==> config.mk <==
export PLATFORM = asap7
export DESIGN_NAME = reg_file_wb_flat
export DESIGN_NICKNAME = d
export VERILOG_FILES = /design/src/rtl/reg_file_wb_pkg.sv /design/src/rtl/reg_file_wb_if.sv /design/src/rtl/reg_file_wb_status_flags.sv /design/src/rtl/reg_file_wb.sv /design/src/flat_wrapper.sv
export SDC_FILE = /design/constraint.sdc
export NUM_CORES = 1
export LEC_CHECK = 0
export BUFFER_PORTS_ARGS = -buffer_cell BUFx2_ASAP7_75t_R
export CAP_MARGIN = 20
export CORE_ASPECT_RATIO = 1.5
export CORE_UTILIZATION = 66
export CORNER = BC
export CTS_CLUSTER_DIAMETER = 30
export DETAILED_ROUTE_END_ITERATION = 8
export GPL_TIMING_DRIVEN = 1
export PLACE_DENSITY = 0.95
export SETUP_SLACK_MARGIN = 10.0
export SYNTH_ARGS = -nofsm -noshare
export SYNTH_HDL_FRONTEND = slang
export SYNTH_SLANG_ARGS = --single-unit
export TNS_END_PERCENT = 30
==> constraint.sdc <==
# times in ps, capacitances in fF
create_clock -name Clk -period 290 [get_ports Clk]
set_input_delay 43.5 -clock Clk [delete_from_list [all_inputs] [get_ports Clk]]
set_output_delay 43.5 -clock Clk [all_outputs]
set_load 0.5 [all_outputs]
==> src/rtl/reg_file_wb_pkg.sv <==
// rtl/reg_file_wb_pkg.sv - shared widths, flag struct and flag reset value for the register file
package reg_file_wb_pkg;

    localparam int REG_W = 8;
    localparam int REG_D = 3;

    typedef struct packed {
        logic zero;
        logic parity;
        logic odd;
    } flags_t;

    // Flags as they would be derived from an all-zero value
    localparam flags_t FLAGS_RST = '{zero: 1'b1, parity: 1'b0, odd: 1'b0};

endpackage

==> src/rtl/reg_file_wb_if.sv <==
// rtl/reg_file_wb_if.sv - write/read/flag bus between the ALU datapath and the register file
interface reg_file_wb_if import reg_file_wb_pkg::*; #(
    parameter int W = REG_W,
    parameter int D = REG_D
) ();

    logic         WriteEn;
    logic [D-1:0] Waddr;
    logic [W-1:0] DataIn;
    logic         FlagEn;
    logic [D-1:0] RaddrA;
    logic [D-1:0] RaddrB;
    logic [W-1:0] DataOutA;
    logic [W-1:0] DataOutB;
    logic         Zero;
    logic         Parity;
    logic         Odd;

    modport master (
        output WriteEn, Waddr, DataIn, FlagEn, RaddrA, RaddrB,
        input  DataOutA, DataOutB, Zero, Parity, Odd
    );

    modport slave (
        input  WriteEn, Waddr, DataIn, FlagEn, RaddrA, RaddrB,
        output DataOutA, DataOutB, Zero, Parity, Odd
    );

endinterface

==> src/rtl/reg_file_wb_status_flags.sv <==
// rtl/reg_file_wb_status_flags.sv - registered Zero/Parity/Odd status derived from a written value
module status_flags import reg_file_wb_pkg::*; #(
    parameter int W = REG_W
) (
    input  logic         Clk,
    input  logic         Reset,
    input  logic         Update,
    input  logic [W-1:0] Value,
    output flags_t       Flags
);

    flags_t r_flags;

    // Capture flags of the value being written; reset to the zero-value flags
    always_ff @(posedge Clk or negedge Reset) begin
        if (!Reset) begin
            r_flags <= FLAGS_RST;
        end else if (Update) begin
            r_flags.zero   <= (Value == '0);
            r_flags.parity <= ^Value;
            r_flags.odd    <= Value[0];
        end
    end

    assign Flags = r_flags;

endmodule

==> src/rtl/reg_file_wb.sv <==
// rtl/reg_file_wb.sv - 2**D x W register file with two bypassed async read ports and write-back flags
module reg_file_wb import reg_file_wb_pkg::*; #(
    parameter int W = REG_W,
    parameter int D = REG_D
) (
    input  logic          Clk,
    input  logic          Reset,
    reg_file_wb_if.slave  bus
);

    localparam int NREG = 1 << D;

    logic [W-1:0] r_regs [NREG];

    logic         w_bypass_a;
    logic         w_bypass_b;
    logic [W-1:0] w_dout_a;
    logic [W-1:0] w_dout_b;
    logic         w_flag_update;
    flags_t       w_flags;

    // Storage: cleared asynchronously by reset, one write per rising edge otherwise
    always_ff @(posedge Clk or negedge Reset) begin
        if (!Reset) begin
            for (int i = 0; i < NREG; i++) begin
                r_regs[i] <= '0;
            end
        end else if (bus.WriteEn) begin
            r_regs[bus.Waddr] <= bus.DataIn;
        end
    end

    // A write held off by reset must not leak through the bypass either
    assign w_bypass_a = Reset && bus.WriteEn && (bus.RaddrA == bus.Waddr);
    assign w_bypass_b = Reset && bus.WriteEn && (bus.RaddrB == bus.Waddr);

    // Read ports: same-cycle write data wins over the stored value
    always_comb begin
        w_dout_a = r_regs[bus.RaddrA];
        w_dout_b = r_regs[bus.RaddrB];
        if (w_bypass_a) begin
            w_dout_a = bus.DataIn;
        end
        if (w_bypass_b) begin
            w_dout_b = bus.DataIn;
        end
    end

    assign bus.DataOutA = w_dout_a;
    assign bus.DataOutB = w_dout_b;

    assign w_flag_update = bus.WriteEn && bus.FlagEn;

    status_flags #(.W(W)) u_status_flags (
        .Clk    (Clk),
        .Reset  (Reset),
        .Update (w_flag_update),
        .Value  (bus.DataIn),
        .Flags  (w_flags)
    );

    assign bus.Zero   = w_flags.zero;
    assign bus.Parity = w_flags.parity;
    assign bus.Odd    = w_flags.odd;

endmodule

==> src/flat_wrapper.sv <==
// flat-port wrapper written by rule: the top's interface ports become plain ports
module reg_file_wb_flat import reg_file_wb_pkg::*;
#(
    parameter int W = REG_W,
    parameter int D = REG_D
)
  (Clk, Reset, bus_WriteEn, bus_Waddr, bus_DataIn, bus_FlagEn, bus_RaddrA, bus_RaddrB, bus_DataOutA, bus_DataOutB, bus_Zero, bus_Parity, bus_Odd);
  reg_file_wb_if #(.W(W), .D(D)) bus_i ();
  input  logic Clk;
  input  logic Reset;
  input wire logic [$bits(bus_i.WriteEn)-1:0] bus_WriteEn;
  input wire logic [$bits(bus_i.Waddr)-1:0] bus_Waddr;
  input wire logic [$bits(bus_i.DataIn)-1:0] bus_DataIn;
  input wire logic [$bits(bus_i.FlagEn)-1:0] bus_FlagEn;
  input wire logic [$bits(bus_i.RaddrA)-1:0] bus_RaddrA;
  input wire logic [$bits(bus_i.RaddrB)-1:0] bus_RaddrB;
  output wire logic [$bits(bus_i.DataOutA)-1:0] bus_DataOutA;
  output wire logic [$bits(bus_i.DataOutB)-1:0] bus_DataOutB;
  output wire logic [$bits(bus_i.Zero)-1:0] bus_Zero;
  output wire logic [$bits(bus_i.Parity)-1:0] bus_Parity;
  output wire logic [$bits(bus_i.Odd)-1:0] bus_Odd;
  assign bus_i.WriteEn = bus_WriteEn;
  assign bus_i.Waddr = bus_Waddr;
  assign bus_i.DataIn = bus_DataIn;
  assign bus_i.FlagEn = bus_FlagEn;
  assign bus_i.RaddrA = bus_RaddrA;
  assign bus_i.RaddrB = bus_RaddrB;
  assign bus_DataOutA = bus_i.DataOutA;
  assign bus_DataOutB = bus_i.DataOutB;
  assign bus_Zero = bus_i.Zero;
  assign bus_Parity = bus_i.Parity;
  assign bus_Odd = bus_i.Odd;
  reg_file_wb #(.W(W), .D(D)) u_core (.Clk(Clk), .Reset(Reset), .bus(bus_i));
endmodule
After elaboration in Yosys (flattened, before gate mapping)
Index checks and enable logic that the tools add are counted.
{"block": "op_classes", "bitwise": 3, "n_mux": 11, "n_reduce_logical": 7, "order_cmp": 4, "eq_ne": 2}
{"cell": "64-bit bitwise mux", "n": 1}
{"cell": "8-bit 2-to-1 mux", "n": 7}
{"cell": "8-bit binary-select mux with 3-bit select", "n": 2}
{"cell": "8-bit demux with 3-bit select", "n": 1}
{"cell": "4-bit greater-or-equal comparator, second input constant", "n": 3}
{"cell": "3-bit inverter with 4-bit output", "n": 3}
{"cell": "8-bit zero test", "n": 1}
{"cell": "8-bit parity", "n": 1}
{"cell": "3-bit equality test", "n": 2}
{"cell": "1-bit logical AND", "n": 5}
{"cell": "4-bit by 1-bit < comparator with 1-bit output, second input constant", "n": 1}
{"block": "word_totals", "inputBits": 21, "reg_bits": 67, "elab_cells": 38, "out_inout_bits": 19}

Longest topological paths before layout
Gate-level depths: netlist of run 1.
{"block": "logic_depth", "ltp_word": 6, "depth_mapped": 7, "ltp_nobuf": 4}

By module
Synthesis of run 1 repeated with hierarchy kept, for this count alone.
{"block": "hier_totals", "hier_cells": 517, "area_unflattened_um2": 70.363}
{"mod": "reg_file_wb", "area_each_um2": 67.010, "cells_each": 494, "instances": 1, "seq_area_each_um2": 24.261}
{"mod": "status_flags", "area_each_um2": 3.353, "cells_each": 23, "instances": 1, "seq_area_each_um2": 1.137}

Least setup slack after synthesis of run 1
OpenSTA, ideal clock, no wires.
{"block": "synth_timing", "path_kind": "input port to output port", "startpoint": "in bus_Waddr[0]", "endpoint": "out bus_DataOutA[0]", "t_required_ps": 246.5, "path_stages": 5, "arrival_time_ps": 150.7, "slack_ps": 95.8, "n_path_buf": 1, "path_cell_list": "BUFx6f -> XNOR2x1 -> AND3x1 -> NAND3x1 -> AO31x2"}
{"block": "synth_between", "elab_chain_cells": 3}
{"element": "from (decl)", "line_no": "flat_wrapper.sv:12", "rtl": "input wire logic [$bits(bus_i.Waddr)-1:0] bus_Waddr;"}
{"element": "3-bit equality test", "line_no": "reg_file_wb.sv:34", "rtl": "assign w_bypass_a = Reset && bus.WriteEn && (bus.RaddrA == bus.Waddr);"}
{"element": "1-bit logical AND", "line_no": "reg_file_wb.sv:34"}
{"element": "8-bit 2-to-1 mux", "line_no": "reg_file_wb.sv:41", "rtl": "if (w_bypass_a) begin"}
{"element": "to (decl)", "line_no": "flat_wrapper.sv:17", "rtl": "output wire logic [$bits(bus_i.DataOutA)-1:0] bus_DataOutA;"}
Every way passes these cells.

Final worst setup path of run 1
{"block": "layout_timing", "startpoint": "in bus_RaddrB[0]", "endpoint": "out bus_DataOutB[2]"}
{"block": "layout_between", "elab_chain_cells": 5, "word_cells_on_any_way": 7, "classes_between": "eq/ne: 1; mux: 4; bitwise: 1; reduce/logical: 1"}
{"element": "from (decl)", "line_no": "flat_wrapper.sv:16", "rtl": "input wire logic [$bits(bus_i.RaddrB)-1:0] bus_RaddrB;"}
{"element": "3-bit inverter with 4-bit output (implied by the code)", "line_no": "reg_file_wb.sv:40", "rtl": "w_dout_b = r_regs[bus.RaddrB];"}
{"element": "8-bit binary-select mux with 3-bit select", "line_no": "reg_file_wb.sv:40"}
{"element": "8-bit 2-to-1 mux (implied by the code) (2 in a row)", "line_no": "reg_file_wb.sv:40"}
{"element": "8-bit 2-to-1 mux (*)", "line_no": "reg_file_wb.sv:44", "rtl": "if (w_bypass_b) begin"}
{"element": "to (decl)", "line_no": "flat_wrapper.sv:18", "rtl": "output wire logic [$bits(bus_i.DataOutB)-1:0] bus_DataOutB;"}
Mark *: on every way between the ends. The rest lies on a longest branch, timed or not. The select of a mux whose other input is x is not followed.

==> flow_summary.toml, run 1 <==
[grt]
first_global_vias = 4792
grt_pass1_wl_mm = 2.40
groute.usage.overall_pct = 12.5
overflow = 0
grt_max_degree = 48

[route]
m3WireLength_um = 796
viasPerCell = 7.48
vias = 5137
totalWireLength_mm = 1.49
dr.pass1.iters = 4
antenna_left = 0
routed.top_layer = "M5"
wl_m4_um = 214
wl_per_cell_um = 2.17
drt_iter0_drc = 152
drc = 0
m2_length_um = 446

[die]
fp.dieW_um = 10.4
die_h_um = 14.6
std_cell_rows = 46
io_pins = 40
dieArea_um2 = 151
core_area_um2 = 103
start_util_pct = 67.4

[sta]
fin_setup_tns_ps = 0
rsz0062_at_grt = "no"
hold_viol_final = 0
fmax_ghz = 3.91
setup_viol = 0
slew_headroom_pct = 63.6
finClkSkew_ps = 0
drv_slew = 0
worstMarginPinSlew_ps = 117
timing.final.crit_share_pct = 88.1
fin_crit_ps = 256

[worst_setup_path]
cp-start-kind = "primary input"
path_max_fanout = 18
critPathMaxStageDelay_ps = 45
cp_common_cell = "BUFx2"
end_kind = "primary output"
crit_family = "buffers and inverters"
slowest_stage = "OA211x2"
path_class = "primary input to primary output"
path_buf_inv = 3
cp_data_arrival_time_ps = 212
required_ps = 247
worstPathCellList = "BUFx2 -> INVx1 -> OA211x2 -> OR3x1 -> AO31x2 -> BUFx2"

[clocking]
cts_sinks = 67
clockRootBuffer = "BUFx4"
cts_resized = 0
clk_pin_slew_ps = 15
clockBufferDepth = 2
insertion_delay_ps = 46
holdBufCountCts = 0
numCtsBuffers = 9
cts_tree = "done"
cts_setup_buffers = 0
htreeDepth = 3

[logic_synthesis]
syn-instance-count = 515
synth-async-reset-ratio_pct = 100
synth_top_area_share_pct = 36.5
ys_seq_area_share_pct = 36.5
yosysTopAreaCell = "DFFASRHQNx1"
synthMostInstantiatedCell = "NAND2x1"
yosys-top-cells-area = "DFFASRHQNx1 (36%), OA211x2 (11%), NAND2x1 (10%)"
ys_types = 27
avgSynthCellArea_um2 = 0.135
yosysWarnings = 1
syn-cell-area_um2 = 69.6
ys_ff_latch = 67
synth_top_flop_cell = "DFFASRHQNx1"
synth_commonest_cells = "NAND2x1 (82), DFFASRHQNx1 (67), OA211x2 (64)"

[final_layout]
final_cell_count_no_fill = 687
areaGrowthSynthToFinish_pct = 9.32
n_fill_cell = 512
drive_gt1_share_pct = 32.3
antenna_cells = 0
final_nets = 611

[hold_path]
hp-class = "primary input to flip-flop"

[power_and_ir_drop]
leakage_uw = 0.0385
report.power.total_uw = 1160
vdd_drop_max_v = 0.00406
power_per_cell_area_nw_per_um2 = 15200

[flow_run]
cap_violations = 0

[run_status]
outcome = "finished, final reports clean"

[placement]
dp_hpwl_mm = 1.08
dp_cells = 671
port_buffers = 39
gp_congestion = 0.581
## per-layer routing
layer | vias up | track usage (%)
M7 | - | 0
M6 | 0 | 0
M5 | 0 | 2.94
M4 | 41 | 3.43
M3 | 488 | 27.7
M2 | 2765 | 26.4
M1 | 1843 | -
## cell families (layout without fill, tap and decap cells)
kind of cell / count (synthesis) / after routing / synth area share [%]
AO/OA/AOI/OAI: 147 / 147 / 24.9
buffers and inverters: 90 / 104 / 9.55
AND/OR/NAND/NOR: 197 / 197 / 26.0
flip-flops: 67 / 67 / 36.5
other: 1 / 67 / 0.0628
XOR/XNOR: 13 / 13 / 3.04
## layout make-up
class / instances / area, um^2 / area share, %
Clock inverter: 2 / 0.146 / 0.192
Tie cell: 67 / 2.93 / 3.85
Sequential cell: 67 / 25.4 / 33.4
Tap cell: 92 / 2.68 / 3.52
Clock buffer: 14 / 1.97 / 2.59
Inverter: 43 / 1.97 / 2.59
Timing Repair Buffer: 45 / 3.48 / 4.58
Multi-Input combinational cell: 357 / 37.5 / 49.3
## state kept, by name, indices dropped and copies added (netlist names)
register,cells
u_core.r_regs,64
u_core.u_status_flags.Flags,3
## power by group
| group | leakage [uW] | internal [uW] | switching (uW) | total, uW |
|---|---|---|---|---|
| Sequential | 0.00786 | 392 | 74.5 | 467 |
| Combinational | 0.0289 | 211 | 173 | 385 |
| Clock | 0.00177 | 177 | 127 | 304 |
## cells in the final DEF, fill, tap and decap left out, types with 3 or more instances in the layout
master | netlist | routed
AO31x2 | 16 | 16
OA211x2 | 64 | 64
INVx1 | 39 | 39
NOR2x1 | 41 | 41
AO21x1 | 50 | 50
XNOR2x2 | 10 | 10
BUFx3 | 10 | 4
OA21x2 | 17 | 17
AND4x1 | 12 | 12
OR4x1 | 4 | 4
TIEHIx1 | 1 | 67
AND3x1 | 4 | 4
DFFASRHQNx1 | 67 | 67
NAND2x1 | 82 | 82
AND2x2 | 16 | 16
INVx2 | 3 | 3
BUFx12 | 0 | 3
BUFx2 | 19 | 39
OR3x1 | 32 | 32
BUFx4 | 0 | 9
## worst reg2reg max path, stage delays in order, from the launching register on
cell	delay, ps
DFFASRHQNx1	55
NAND2x1	16
OA21x2	18
## per-stage QoR
stage / utilization, % / setup WS (ps) / area (um^2) / hold WS (ps)
floorplan: - / 95.8 / 72.5 / 17.7
global placement: 71.6 / 39.3 / 74.0 / 48.1
detailed placement: 71.6 / 38.9 / 74.0 / 48.4
CTS: 73.7 / 39.5 / 76.1 / 18.2
global route: 73.7 / 29.5 / 76.1 / 17.4
finish: 73.7 / 34.4 / 76.1 / 20.0
## worst paths after layout
kind	from	end	cells after the start	slack [ps]
worst max register to register	u_core.r_regs[44]	u_core.r_regs[44]	2	189
worst min register to register	u_core.r_regs[28]	u_core.r_regs[28]	2	49
max in group asynchronous	Reset	u_core.u_status_flags.Flags[2]	2	229
worst min-delay path	bus_FlagEn	u_core.u_status_flags.Flags[0]	3	20
min in group asynchronous	Reset	u_core.r_regs[14]	2	26
worst max-delay path	bus_RaddrB[0]	bus_DataOutB[2]	6	34
Power figures use the tool's default switching activity.
==> inputs of run 2 (changes only) <==
Settings changed: CELL_PAD_IN_SITES_DETAIL_PLACEMENT set to 0, CELL_PAD_IN_SITES_GLOBAL_PLACEMENT set to 1, CORE_UTILIZATION 66 to 53.
==> run 2 against run 1 <==
Fmax increased by 0.26%. Non-clock buffer count unchanged. Worst hold slack got worse by 12 ps. Final area increased by 0.57%. Count of clock-buffer cells in the layout decreased by 1. Worst setup slack improved by 0.66 ps. Clock skew unchanged. Die area increased by 20%. Critical path type unchanged. Critical endpoint is now bus_DataOutB[7].
==> flow_summary.toml, run 2 (synthesized netlist as in run 1, its figures left out) <==
[run_status]
outcome = "finished, final reports clean"

[placement]
dp_cells = 681
gp_congestion = 0.648
dp_hpwl_mm = 1.13
place_area_um2 = 74.4
port_buffers = 39

[clocking]
clk_pin_slew_ps = 18
clockRootBuffer = "BUFx4"
cts_tree = "done"
clockBufferDepth = 2
cts_setup_buffers = 0
numCtsBuffers = 9
insertion_delay_ps = 46
cts_resized = 0
cts_sinks = 67
holdBufCountCts = 0
htreeDepth = 3

[power_and_ir_drop]
vdd_drop_max_v = 0.00438
leakage_uw = 0.0387
power_per_cell_area_nw_per_um2 = 15200

[flow_run]
cap_violations = 0

[worst_setup_path]
timing.rr.start = "u_core.r_regs[45]"
endpoint = "bus_DataOutB[7]"
cp-start-kind = "primary input"
required_ps = 247
path_max_fanout = 18
crit_start = "bus_RaddrB[0]"
worstReg2RegEnd = "u_core.r_regs[45]"
r2r_cells = 2
cp_data_arrival_time_ps = 211
end_kind = "primary output"
rrSetupSlack_ps = 192
path_class = "primary input to primary output"

[route]
drc = 0
totalWireLength_mm = 1.58
antenna_left = 0
drt_iter0_drc = 185
viasPerCell = 7.21
vias = 5022
dr.pass1.iters = 4
wl_per_cell_um = 2.27

[hold_path]
hp-class = "primary input to asynchronous set/reset pin"

[sta]
fin_crit_ps = 255
holdWs_ps = 8.12
fin_setup_tns_ps = 0
hold_viol_final = 0
fmax_ghz = 3.92
setup_viol = 0
drv_slew = 0
timing.final.crit_share_pct = 87.9
finClkSkew_ps = 0
rsz0062_at_grt = "no"
slew_headroom_pct = 60.8
worstMarginPinSlew_ps = 126

[grt]
grt_max_degree = 52
groute.usage.overall_pct = 10.8
overflow = 0
first_global_vias = 4520
grt_pass1_wl_mm = 2.43

[die]
start_util_pct = 54.4
die_h_um = 16.0
core_area_um2 = 128
std_cell_rows = 51
io_pins = 40
fp.dieW_um = 11.4
dieArea_um2 = 182

[final_layout]
drive_gt1_share_pct = 32.3
areaGrowthSynthToFinish_pct = 9.95
final_common_cell = "NAND2x1"
final_cell_count_no_fill = 697
final_nets = 611
fin_area_um2 = 76.5
layout_common_cells = "NAND2x1 (82), DFFASRHQNx1 (67), TIEHIx1 (67)"
top_register = "u_core.r_regs"
antenna_cells = 0
largest_register_ffs = 64
==> run 2: worst min path at each step <==
| stage | cells after the start | end | slack, ps |
|---|---|---|---|
| 2_1_floorplan | 0 | u_core.u_status_flags.Flags[2] | 18 |
| 3_3_place_gp | 2 | u_core.u_status_flags.Flags[0] | 48 |
| 3_5_place_dp | 2 | u_core.r_regs[24] | 48 |
| 4_1_cts | 1 | u_core.r_regs[44] | 5 |
| 5_1_grt | 1 | u_core.r_regs[44] | 5 |
| 6_report | 1 | u_core.r_regs[60] | 8 |
==> run 2: cell type report <==
cell class / count / area [um^2]
Clock buffer: 13 / 1.85
Clock inverter: 3 / 0.292
Fill cell: 676 / 51.4
Inverter: 43 / 1.97
Multi-Input combinational cell: 357 / 37.5
Sequential cell: 67 / 25.4
Tap cell: 102 / 2.97
Tie cell: 67 / 2.93
Timing Repair Buffer: 45 / 3.60
==> run 2: through the flow <==
stage	total power (uW)	setup slack [ps]	utilization, %
after global routing	1200	32.6	59.8
after global placement	850	41.3	58.2
after floorplan	792	95.8	-
after detailed placement	856	40.4	58.2
final	1160	35.1	59.8
after CTS	1160	39.9	59.8
==> run 2: critical path, stage by stage <==
cell and delay (ps):
BUFx2 24, INVx1 38, OA211x2 45, OR3x1 24
AO31x2 16, BUFx2 13
==> run 2: routing by layer <==
layer	wire (um)	vias to the layer above	GRT usage (%)
M1	-	1844	-
M2	535	2807	24.8
M3	804	347	21.7
M4	206	24	3.75
M5	34	0	2.61
M6	0	0	0
M7	0	-	0
==> run 2: power by group <==
group	total [uW]	internal, uW	switching [uW]	leakage (uW)
Combinational	387	212	175	0.0290
Clock	311	174	137	0.00183
Sequential	466	392	73.4	0.00786
Total	1160	778	386	0.0387
